<file path="src/rtl/control_pipe_pkg.sv">
// Shared constants for the pipelined control decoder: widths, group codes, opcodes, mem/jump ops.
package control_pipe_pkg;

    localparam int unsigned OP_CODE_BITS_DEF = 6;
    localparam int unsigned ALU_OP_BITS_DEF  = 6;
    localparam int unsigned MEM_OP_BITS_DEF  = 2;
    localparam int unsigned JUMP_BITS_DEF    = 4;
    localparam int unsigned REG_BITS_DEF     = 5;
    localparam int unsigned GROUP_BITS       = 2;
    localparam int unsigned FIFO_DEPTH       = 2;

    // Opcode groups, taken from the two most significant opcode bits
    localparam logic [1:0] GRP_RTYPE = 2'b00;
    localparam logic [1:0] GRP_ITYPE = 2'b01;
    localparam logic [1:0] GRP_MEM   = 2'b10;
    localparam logic [1:0] GRP_JUMP  = 2'b11;

    localparam logic [1:0] MEM_OP_NOP   = 2'd0;
    localparam logic [1:0] MEM_OP_READ  = 2'd1;
    localparam logic [1:0] MEM_OP_WRITE = 2'd2;

    localparam logic [3:0] JMP_OP_NOP = 4'd0;

    localparam logic [5:0] OP_CODE_ADD  = 6'b000000;
    localparam logic [5:0] OP_CODE_ADDI = 6'b010000;
    localparam logic [5:0] OP_CODE_LW   = 6'b100000;
    localparam logic [5:0] OP_CODE_SW   = 6'b100001;
    localparam logic [5:0] OP_CODE_LA   = 6'b100010;
    localparam logic [5:0] OP_CODE_SA   = 6'b100011;

endpackage

</file>
<file path="src/rtl/control_pipe_decode.sv">
// Pure combinational opcode -> datapath control bundle decoder.
module control_decode
    import control_pipe_pkg::*;
#(
    parameter int unsigned OP_CODE_BITS = OP_CODE_BITS_DEF,
    parameter int unsigned ALU_OP_BITS  = ALU_OP_BITS_DEF,
    parameter int unsigned MEM_OP_BITS  = MEM_OP_BITS_DEF,
    parameter int unsigned JUMP_BITS    = JUMP_BITS_DEF,
    parameter int unsigned REG_BITS     = REG_BITS_DEF
) (
    input  logic [OP_CODE_BITS-1:0] i_opcode,
    input  logic [REG_BITS-1:0]     i_rt,
    input  logic [REG_BITS-1:0]     i_rd,
    output logic                    o_reg_dst,
    output logic                    o_alu_src,
    output logic                    o_mem_to_reg,
    output logic                    o_reg_write,
    output logic                    o_address_src,
    output logic [ALU_OP_BITS-1:0]  o_alu_op,
    output logic [MEM_OP_BITS-1:0]  o_mem_op,
    output logic [JUMP_BITS-1:0]    o_jop,
    output logic [REG_BITS-1:0]     o_wreg,
    output logic                    o_illegal
);

    logic [GROUP_BITS-1:0] w_group;

    assign w_group = i_opcode[OP_CODE_BITS-1 -: GROUP_BITS];

    // Group-based decode; anything not explicitly set stays 0 / NOP
    always_comb begin
        o_reg_dst     = 1'b0;
        o_alu_src     = 1'b0;
        o_mem_to_reg  = 1'b0;
        o_reg_write   = 1'b0;
        o_address_src = 1'b0;
        o_alu_op      = '0;
        o_mem_op      = MEM_OP_BITS'(MEM_OP_NOP);
        o_jop         = JUMP_BITS'(JMP_OP_NOP);
        o_illegal     = 1'b0;
        case (w_group)
            GRP_RTYPE: begin
                o_reg_dst   = 1'b1;
                o_reg_write = 1'b1;
                o_alu_op    = ALU_OP_BITS'(i_opcode);
            end
            GRP_ITYPE: begin
                o_alu_src   = 1'b1;
                o_reg_write = 1'b1;
                o_alu_op    = ALU_OP_BITS'(i_opcode[3:0]);
            end
            GRP_MEM: begin
                if (i_opcode[3:2] != 2'b00) begin
                    o_illegal = 1'b1;
                end else begin
                    o_address_src = i_opcode[1];
                    if (!i_opcode[0]) begin
                        o_mem_op     = MEM_OP_BITS'(MEM_OP_READ);
                        o_mem_to_reg = 1'b1;
                        o_reg_write  = 1'b1;
                    end else begin
                        o_mem_op = MEM_OP_BITS'(MEM_OP_WRITE);
                    end
                end
            end
            GRP_JUMP: begin
                o_jop = JUMP_BITS'(i_opcode[3:0]);
            end
        endcase
        o_wreg = o_reg_dst ? i_rd : i_rt;
    end

endmodule

</file>
<file path="src/rtl/control_pipe.sv">
// Pipelined control decoder: decode into a 2-entry FIFO with load-use bubble insertion and flush.
module control_pipe
    import control_pipe_pkg::*;
#(
    parameter int unsigned OP_CODE_BITS = OP_CODE_BITS_DEF,
    parameter int unsigned ALU_OP_BITS  = ALU_OP_BITS_DEF,
    parameter int unsigned MEM_OP_BITS  = MEM_OP_BITS_DEF,
    parameter int unsigned JUMP_BITS    = JUMP_BITS_DEF,
    parameter int unsigned REG_BITS     = REG_BITS_DEF,
    parameter bit          HAZARD_EN    = 1'b1
) (
    input  logic                    clk,
    input  logic                    reset,
    input  logic                    flush,
    input  logic                    in_valid,
    output logic                    in_ready,
    input  logic [OP_CODE_BITS-1:0] in_opcode,
    input  logic [REG_BITS-1:0]     in_rs,
    input  logic [REG_BITS-1:0]     in_rt,
    input  logic [REG_BITS-1:0]     in_rd,
    output logic                    out_valid,
    input  logic                    out_ready,
    output logic                    out_reg_dst,
    output logic                    out_alu_src,
    output logic                    out_mem_to_reg,
    output logic                    out_reg_write,
    output logic                    out_address_src,
    output logic [ALU_OP_BITS-1:0]  out_alu_op,
    output logic [MEM_OP_BITS-1:0]  out_mem_op,
    output logic [JUMP_BITS-1:0]    out_jop,
    output logic [REG_BITS-1:0]     out_wreg,
    output logic                    out_bubble,
    output logic                    out_illegal
);

    // Entry layout: {5 control bits, alu_op, mem_op, jop, wreg, bubble, illegal}
    localparam int unsigned ENTRY_W = 5 + ALU_OP_BITS + MEM_OP_BITS + JUMP_BITS + REG_BITS + 2;

    logic [ENTRY_W-1:0]     r_mem [FIFO_DEPTH];
    logic                   r_wptr;
    logic                   r_rptr;
    logic [1:0]             r_count;
    logic                   r_ld_valid;
    logic [REG_BITS-1:0]    r_ld_reg;

    logic                   w_dec_reg_dst;
    logic                   w_dec_alu_src;
    logic                   w_dec_mem_to_reg;
    logic                   w_dec_reg_write;
    logic                   w_dec_address_src;
    logic [ALU_OP_BITS-1:0] w_dec_alu_op;
    logic [MEM_OP_BITS-1:0] w_dec_mem_op;
    logic [JUMP_BITS-1:0]   w_dec_jop;
    logic [REG_BITS-1:0]    w_dec_wreg;
    logic                   w_dec_illegal;
    logic [ENTRY_W-1:0]     w_dec_entry;
    logic [ENTRY_W-1:0]     w_wr_entry;
    logic [ENTRY_W-1:0]     w_head;
    logic                   w_full;
    logic                   w_hazard;
    logic                   w_push_in;
    logic                   w_push_bub;
    logic                   w_push;
    logic                   w_pop;

    control_decode #(
        .OP_CODE_BITS (OP_CODE_BITS),
        .ALU_OP_BITS  (ALU_OP_BITS),
        .MEM_OP_BITS  (MEM_OP_BITS),
        .JUMP_BITS    (JUMP_BITS),
        .REG_BITS     (REG_BITS)
    ) u_decode (
        .i_opcode      (in_opcode),
        .i_rt          (in_rt),
        .i_rd          (in_rd),
        .o_reg_dst     (w_dec_reg_dst),
        .o_alu_src     (w_dec_alu_src),
        .o_mem_to_reg  (w_dec_mem_to_reg),
        .o_reg_write   (w_dec_reg_write),
        .o_address_src (w_dec_address_src),
        .o_alu_op      (w_dec_alu_op),
        .o_mem_op      (w_dec_mem_op),
        .o_jop         (w_dec_jop),
        .o_wreg        (w_dec_wreg),
        .o_illegal     (w_dec_illegal)
    );

    assign w_dec_entry = {w_dec_reg_dst, w_dec_alu_src, w_dec_mem_to_reg, w_dec_reg_write,
                          w_dec_address_src, w_dec_alu_op, w_dec_mem_op, w_dec_jop,
                          w_dec_wreg, 1'b0, w_dec_illegal};

    // Handshake and interlock: a hazard blocks the input and, if there is room, enqueues a bubble
    assign w_full     = (r_count == 2'd2);
    assign w_hazard   = HAZARD_EN && r_ld_valid && in_valid &&
                        ((in_rs == r_ld_reg) || (in_rt == r_ld_reg));
    assign in_ready   = !reset && !w_full && !w_hazard && !flush;
    assign w_push_in  = in_valid && in_ready;
    assign w_push_bub = w_hazard && !w_full && !flush && !reset;
    assign w_push     = w_push_in || w_push_bub;
    assign out_valid  = (r_count != 2'd0);
    assign w_pop      = out_valid && out_ready && !flush;
    assign w_wr_entry = w_push_bub ? ENTRY_W'(2) : w_dec_entry;

    // Head entry drives the outputs; an empty FIFO presents all zeros
    assign w_head = out_valid ? r_mem[r_rptr] : '0;
    assign {out_reg_dst, out_alu_src, out_mem_to_reg, out_reg_write, out_address_src,
            out_alu_op, out_mem_op, out_jop, out_wreg, out_bubble, out_illegal} = w_head;

    // FIFO storage, pointers, occupancy and load tracker; flush behaves like reset
    always_ff @(posedge clk) begin
        if (reset || flush) begin
            for (int i = 0; i < int'(FIFO_DEPTH); i++) begin
                r_mem[i] <= '0;
            end
            r_wptr     <= 1'b0;
            r_rptr     <= 1'b0;
            r_count    <= 2'd0;
            r_ld_valid <= 1'b0;
            r_ld_reg   <= '0;
        end else begin
            if (w_push) begin
                r_mem[r_wptr] <= w_wr_entry;
                r_wptr        <= ~r_wptr;
            end
            if (w_pop) begin
                r_rptr <= ~r_rptr;
            end
            case ({w_push, w_pop})
                2'b10:   r_count <= r_count + 2'd1;
                2'b01:   r_count <= r_count - 2'd1;
                default: r_count <= r_count;
            endcase
            if (w_push_in) begin
                r_ld_valid <= HAZARD_EN && (w_dec_mem_op == MEM_OP_BITS'(MEM_OP_READ));
                r_ld_reg   <= w_dec_wreg;
            end else if (w_push_bub) begin
                r_ld_valid <= 1'b0;
            end
        end
    end

endmodule

</file>
<file path="config.mk">
export PLATFORM = asap7
export DESIGN_NAME = control_pipe
export DESIGN_NICKNAME = d
export VERILOG_FILES = /design/src/rtl/control_pipe_pkg.sv /design/src/rtl/control_pipe_decode.sv /design/src/rtl/control_pipe.sv
export SDC_FILE = /design/constraint.sdc
export NUM_CORES = 1
export LEC_CHECK = 0
export BUFFER_PORTS_ARGS = -buffer_cell BUFx2_ASAP7_75t_R
export CAP_MARGIN = 20
export CORE_ASPECT_RATIO = 0.5
export CORE_MARGIN = 2
export CORE_UTILIZATION = 30
export CORNER = TC
export CTS_CLUSTER_DIAMETER = 8
export DETAILED_ROUTE_END_ITERATION = 8
export PLACE_DENSITY_LB_ADDON = 0.12
export SETUP_SLACK_MARGIN = 20.0
export SLEW_MARGIN = 20
export SYNTH_ARGS = -nofsm -noshare
export SYNTH_HDL_FRONTEND = slang
export SYNTH_SLANG_ARGS = --single-unit
</file>
<file path="constraint.sdc">
# times in ps, capacitances in fF
create_clock -name clk -period 320 [get_ports clk]
set_clock_uncertainty 15 [all_clocks]
set_input_delay 32 -clock clk [delete_from_list [all_inputs] [get_ports clk]]
set_output_delay 32 -clock clk [all_outputs]
set_load 3 [all_outputs]
</file>
Word level (Yosys, flattened, before mapping):

Memory sizes are Yosys's and may differ from the RTL's. A register that Yosys moved wholly into a read port is not among the register bits.
Cells that the tools add are included.

* register bits: 10
* RAM bits: 48
* input bits: 26
* output and inout port bits: 26
* logic and storage cells: 75
* memories kept: 1

* add/subtract/negate cells: 2
* equal/unequal tests: 9
* multiplexer cells: 31
* bitwise gates (word level): 2
* reductions and logical operators: 25

Memory list
* r_mem: words 2, bits a word 24, read ports 1, clocked after Yosys merged registers in 1, write ports 2, RTL line control_pipe.sv:39 `logic [ENTRY_W-1:0] r_mem [FIFO_DEPTH];`

Operators with widths (count)
* two-way mux 24 bit: 3
* OR reduction 24 bit: 1
* two-way mux 1 bit: 20
* case mux 6 bit (2 select lines): 1
* logical AND 1 bit: 11
* == test 5 bit: 2
* == test 2 bit (second input constant): 4
* nonzero test 2 bit: 4
* == test 2 x 1 -> 1 bit (second input constant): 3
* two-way mux 2 bit: 3
* two-way mux 5 bit: 1
* logical NOT 1 bit: 4
* two-way mux 4 bit: 1
* case mux 2 bit (2 select lines): 1
* logical OR 1 bit: 3
* adder 2 x 1 -> 2 bit (second input constant): 1
* logical NOT 2 bit: 1
* inverter 1 bit: 2
* case mux 1 bit (2 select lines): 1
* OR reduction 2 bit: 1
* subtractor 2 x 1 -> 2 bit (second input constant): 1

Longest topological paths before layout:

Gate-level depths: netlist of the first run.

* depth after elaboration: 13
* depth in mapped cells: 7
* mapped depth without buffers: 5

Hierarchy:

From an unflattened synthesis of the first run, not the netlist that was laid out.

* cell total of the unflattened synthesis: 388
* area total of the unflattened synthesis: 47.166 µm²

By module, submodules not included
* control_pipe: instances 1, cells an instance 351, area each 43.827 µm², sequential area each 17.204 µm²
* control_decode: instances 1, cells an instance 37, area each 3.339 µm², sequential area each 0.000 µm²

Worst setup path after synthesis of the first run:

No wires, ideal clock.

* path kind: register to output
* start point: register r_ld_reg[1]
* end point: output in_ready
* arrival time: 226.0 ps
* data required time: 273.0 ps
* setup slack: 47.0 ps
* stages on the path, launching flop included: 7
* path buffers: 1
* path through: DFFHQNx1 > XOR2x2 > AND4x1 > AO22x2 > NAND2x1 > BUFx2 > AND2x2

* longest elaborated chain between the ends: 6
* elaborated cells between the ends (all ways): 7
* those cells by class: eq/ne: 2; reduce/logical: 5

RTL lines
* start: declaration: RTL line control_pipe.sv:44 `logic [REG_BITS-1:0] r_ld_reg;`
* start signal: assignment: RTL line control_pipe.sv:135 `r_ld_reg <= w_dec_wreg;`
* == test 5 bit: RTL line control_pipe.sv:95 `((in_rs == r_ld_reg) || (in_rt == r_ld_reg));`
* logical OR 1 bit (*): RTL line control_pipe.sv:95
* logical AND 1 bit (*): RTL line control_pipe.sv:94 `assign w_hazard = HAZARD_EN && r_ld_valid && in_valid &&`
* logical NOT 1 bit (*): RTL line control_pipe.sv:96 `assign in_ready = !reset && !w_full && !w_hazard && !flush;`
* logical AND 1 bit (*) (2 in series): RTL line control_pipe.sv:96
* end: declaration: RTL line control_pipe.sv:16 `output logic in_ready,`

Every way passes the cells marked *; elsewhere a longest branch is shown, timed or not.

Final worst setup path of the first run:

* start point: register r_ld_reg[2]
* end point: output in_ready

The elaborated chain is that of the path after synthesis.

==> results.py, run 1 <==
metrics = {
    "sta": {
        "whs_ps": 2.55,
        "timing.final.ws_setup_ps": -5.13,
        "clock.fmax_ghz": 3.08,
        "drv_slew": 0,
        "setup_viol": 1,
        "slew_headroom_pct": 77.5,
        "fin_crit_ps": 325,
        "finalHoldViolations": 0,
        "rsz0062_at_grt": "true",
        "finalCritPeriodShare_pct": 102,
        "tightest_slew_ps": 72.1,
    },
    "finish": {
        "layout_common_cells": "INVx1 (52), DFFHQNx1 (52), BUFx2 (49)",
        "largest_reg_flops": 42,
        "drive_gt1_share_pct": 41.0,
        "fin_nets": 388,
        "finalNonFillerCells": 421,
        "insertedDiodeCount": 0,
        "final_area_sq_um": 45.9,
        "area_growth_pct": 18.8,
    },
    "place": {
        "portBuffers": 49,
        "place_inst": 396,
        "gp_congestion": 0.534,
        "dpl_cell_area_sq_um": 42.7,
        "hpwl_microns": 679,
    },
    "flow_run": {
        "maxCapViolCount": 0,
    },
    "floorplanning": {
        "die_h_microns": 12.0,
        "initial_utilization_pct": 30.9,
        "core_sq_um": 125,
        "io-pin-count": 52,
        "die_x_microns": 20.1,
        "die_area_sq_um": 241,
        "rows": 29,
    },
    "worst_hold_path": {
        "worstHoldStart": "in_opcode[2]",
        "hold_class": "input port to flop",
    },
    "clock_network": {
        "path_clk_slew_ps": 28,
        "cts_tree": "done",
        "clock_latency_ps": 59,
        "root_buffer": "BUFx4",
        "cts_sinks": 53,
        "cts_buffers": 5,
        "cts_max_level": 2,
        "clockBufferDepth": 2,
    },
    "synthesis": {
        "synthTopCellsByArea": "DFFHQNx1 (40%), AO32x1 (12%), OA211x2 (8.4%)",
        "ys_warn_count": 1,
        "ys_ff_latch": 53,
        "synthArstFlopShare_pct": 0,
        "synth.avg_cell_area_sq_um": 0.127,
        "syn_area_sq_um": 38.7,
        "yosysSeqAreaShare_pct": 40.0,
        "yosysTopAreaCellShare_pct": 40.0,
        "synth_cell_types": 29,
        "synth_area_leader_cell": "DFFHQNx1",
        "synth_flop_cell": "DFFHQNx1",
        "netlist_instances": 305,
    },
    "route": {
        "drtPass1Iterations": 4,
        "wl_per_cell_microns": 2.32,
        "ant_nets": 0,
        "drt_iter0_drc": 79,
        "routed_wl_microns": 978,
        "dr_total_vias": 3043,
        "vias_per_cell": 7.23,
        "drc": 0,
    },
    "pwr": {
        "p_leak_nw": 45.4,
        "powerDensity_mw_per_mm2": 8020,
        "power_mw": 0.369,
        "irDropWorstVdd_mv": 1.86,
    },
    "run_status": {
        "outcome": "finished with violations",
        "violations": "negative setup slack",
    },
    "global_route": {
        "grt_pass1_vias": 2678,
        "grt_pass1_wl_mm": 1.39,
        "grt-ovfl-total": 0,
        "grtUsageTotal_pct": 4.44,
        "grt_max_degree": 43,
    },
    "setup_path": {
        "critPathSlowestCell": "DFFHQNx1",
        "path_class": "flop to output pin",
        "crit_arrival_ps": 278,
        "cp_cell_sequence": "XOR2x2 -> AND4x1 -> AO22x2 -> NAND2x1 -> AND2x2 -> BUFx6f",
        "cpPeakStageDelay_ps": 68,
        "cp-end-kind": "output pin",
        "worstPathMaxFanout": 3,
        "setup.worst_path.start": "r_ld_reg[2]",
        "reg2reg_from": "r_ld_reg[2]",
        "worstSetupStartpointType": "flop",
        "required_ps": 273,
    },
}
[final timing paths]
path | slack [ps] | cells after the start | to
worst max-delay path | -5 | 6 | in_ready
worst min-delay path | 3 | 3 | r_mem[1][9]
worst max register to register | 31 | 6 | r_mem[0][7]
worst min register to register | 48 | 2 | r_mem[1][13]
[worst max-delay path: cells and delay by family (launching register included)]
family | cells | cell delay [ps]
AOI/OAI and AO/OA | 1 | 25
xor gates and xnor gates | 1 | 40
buffers and inverters | 1 | 18
DFF | 1 | 68
and+or+nand+nor | 3 | 67
[report_power, final]
part           total [mW]  internal (mW)  switching [mW]
combinational      0.0489         0.0236          0.0252
sequential          0.201          0.198         0.00219
clock               0.119         0.0577          0.0615
[per-layer routing]
metal,up-vias,track usage [%],wire [microns]
M7,-,0,0
M6,0,0,0
M5,0,1.54,41
M4,40,1.60,114
M3,205,8.00,429
M2,1620,10.5,393
M1,1178,-,-
[timing repair]
| action | 4_1_cts | 5_1_grt |
|---|---|---|
| hold buffers | 7 | 2 |
| pin swaps | 2 | 1 |
| hold endpoints to repair | 11 | 3 |
| cloned | 0 | 5 |
| gates resized for setup | 2 | 26 |
| setup buffers | 2 | 1 |
| endpoints found under the setup margin | 23 | 23 |
[synthesized netlist by cell type, types with 3 or more instances]
master / instances
DFFHQNx1: 53
INVx1: 52
AO32x1: 40
OA211x2: 28
NAND2x1: 25
BUFx2: 20
AND2x2: 12
AO21x1: 11
OA21x2: 9
NOR2x1: 8
OR3x1: 8
XOR2x2: 8
AND3x1: 5
BUFx6f: 3
OAI21x1: 3
[layout make-up]
cell class,instances,area [sq um]
sequential,53,15.5
tie,2,0.0875
clock buffer,8,0.991
multi-input combinational,174,18.9
fill,631,79.2
timing repair buffer,73,6.50
inverter,53,2.33
tap,58,1.69
[per-stage QoR]
stage | setup slack (ps) | TNS (ps) | util (%)
global placement | 36.5 | 0 | 34.1
global route | -16.2 | -16.2 | 36.7
finish | -5.13 | -5.13 | 36.7
detailed placement | 37.6 | 0 | 34.1
CTS | -7.39 | -7.39 | 35.5
floorplan | 47.0 | 0 | -
[kinds of logic (layout without fill, tap and decap cells)]
group,Yosys count,in the layout,share of synthesized area (%)
buf+inv,77,134,11.2
compound gates,97,97,28.8
xor+xnor,9,9,3.73
flops,53,53,40.0
simple gates,68,68,16.3
other cells,1,2,0.113
(Power assumes the default switching activity.)
==> run 2: changes to the inputs <==
--- a/config.mk
+++ b/config.mk
@@ -9,7 +9,7 @@
 export CAP_MARGIN = 20
 export CORE_ASPECT_RATIO = 0.5
 export CORE_MARGIN = 2
-export CORE_UTILIZATION = 30
+export CORE_UTILIZATION = 33
 export CORNER = TC
 export CTS_CLUSTER_DIAMETER = 8
 export DETAILED_ROUTE_END_ITERATION = 8
==> results.py, run 2 (synthesis gave the netlist of run 1 again) <==
metrics = {
    "sta": {
        "slew_headroom_pct": 73.9,
        "fin_crit_ps": 324,
        "finalCritPeriodShare_pct": 101,
        "timing.final.ws_setup_ps": -3.98,
        "whs_ps": 2.34,
        "drv_slew": 0,
        "fin_tns_setup_ps": -3.98,
        "setup_viol": 1,
        "rsz0062_at_grt": "true",
        "tightest_slew_ps": 83.6,
        "clock.fmax_ghz": 3.09,
        "finalHoldViolations": 0,
    },
    "route": {
        "vias_per_cell": 7.24,
        "drc": 0,
        "routed_wl_microns": 888,
        "ant_nets": 0,
        "dr_total_vias": 2968,
        "wl_per_cell_microns": 2.17,
        "drtPass1Iterations": 4,
        "drt_iter0_drc": 119,
    },
    "finish": {
        "largest_reg_flops": 42,
        "layout_common_cells": "BUFx2 (56), DFFHQNx1 (53), INVx1 (52)",
        "postLayoutCoreUtil_pct": 40.0,
        "finalNonFillerCells": 410,
        "drive_gt1_share_pct": 39.6,
        "area_growth_pct": 14.9,
        "final_common_cell": "BUFx2",
        "insertedDiodeCount": 0,
        "fin_nets": 381,
    },
    "setup_path": {
        "cp_cell_sequence": "XOR2x2 -> AND4x1 -> AO22x2 -> NAND2x1 -> AND2x2 -> BUFx6f",
        "worstPathMaxFanout": 3,
        "reg2reg_from": "r_count[1]",
        "required_ps": 273,
        "reg2reg_slack_ps": 31,
        "crit_end": "in_ready",
        "worstSetupStartpointType": "flop",
        "reg2reg_to": "r_mem[1][3]",
        "cp-end-kind": "output pin",
        "ff2ff_path_depth": 6,
        "critPathSlowestCell": "DFFHQNx1",
        "crit_arrival_ps": 277,
        "cpPeakStageDelay_ps": 67,
        "setup.worst_path.start": "r_ld_reg[4]",
        "path_class": "flop to output pin",
    },
    "worst_hold_path": {
        "hold_class": "input port to flop",
    },
    "floorplanning": {
        "die_area_sq_um": 225,
        "core_sq_um": 111,
        "rows": 27,
        "die_x_microns": 19.3,
        "die_h_microns": 11.7,
        "initial_utilization_pct": 34.8,
        "io-pin-count": 52,
    },
    "run_status": {
        "violations": "negative setup slack",
        "outcome": "finished with violations",
    },
    "place": {
        "hpwl_microns": 667,
        "portBuffers": 49,
        "place_inst": 392,
        "gp_congestion": 0.546,
    },
    "pwr": {
        "p_leak_nw": 41.4,
        "irDropWorstVdd_mv": 2.40,
        "power_mw": 0.362,
        "powerDensity_mw_per_mm2": 8140,
    },
    "clock_network": {
        "cts_max_level": 2,
        "clock_latency_ps": 59,
        "clockBufferDepth": 2,
        "cts_tree": "done",
        "path_clk_slew_ps": 29,
        "cts_sinks": 53,
        "cts_buffers": 5,
        "root_buffer": "BUFx4",
    },
    "global_route": {
        "grt_max_degree": 43,
        "grt_pass1_wl_mm": 1.39,
        "grt-ovfl-total": 0,
        "grtUsageTotal_pct": 4.85,
        "grt_pass1_vias": 2729,
    },
    "flow_run": {
        "maxCapViolCount": 0,
    },
}
==> run 2: critical path: cells and delay by family (launching register included) <==
kind / cells / cell delay, ps
simple gates: 3 / 66
buf+inv: 1 / 18
compound gates: 1 / 25
flops: 1 / 67
xor+xnor: 1 / 39
==> run 2: how the worst min path moves through the flow <==
stage	slack, ps	to	from	cells past startpoint
finish	2	r_mem[1][9]	in_opcode[2]	3
global route	0.3	r_mem[0][9]	in_opcode[2]	3
CTS	0.3	r_mem[1][9]	in_opcode[2]	3
detailed placement	47	r_mem[1][8]	in_opcode[1]	2
global placement	46	r_mem[1][8]	in_opcode[1]	2
floorplan	24	r_mem[1][10]	in_opcode[3]	1
==> run 2: timing repair <==
item | CTS | global route
hold buffers | 8 | 0
gates resized for setup | 2 | 5
endpoints found under the setup margin | 23 | 20
pin swaps | 1 | 2
setup buffers | 2 | 0
endpoints found under the hold margin | 11 | 0
==> run 2: layer usage <==
metal	up-vias	wire length, microns	global-route usage [%]
M4	40	80	1.62
M1	1164	-	-
M3	199	380	8.52
M2	1565	376	11.5
M6	0	0	0
M7	-	0	0
M5	0	50	2.07
==> run 2: cell type report <==
type / count / area [sq um]
timing repair buffer: 66 / 5.19
clock buffer: 7 / 0.831
fill: 571 / 66.6
tap: 54 / 1.57
tie: 2 / 0.0875
inverter: 53 / 2.33
clock inverter: 1 / 0.102
sequential: 53 / 15.5
multi-input combinational: 174 / 18.9
==> run 2: where the power goes <==
part | internal, mW | switching (mW) | total (mW)
clock network | 0.0493 | 0.0646 | 0.114
logic | 0.0224 | 0.0246 | 0.0471
registers | 0.198 | 0.00219 | 0.201
total | 0.270 | 0.0914 | 0.362
==> run 2: per-stage QoR <==
stage	setup WS, ps	instance area [sq um]
finish	-3.98	44.4
CTS	-7.31	44.3
floorplan	47.0	38.7
global route	-12.5	44.4
detailed placement	37.1	42.6
global placement	37.7	42.6
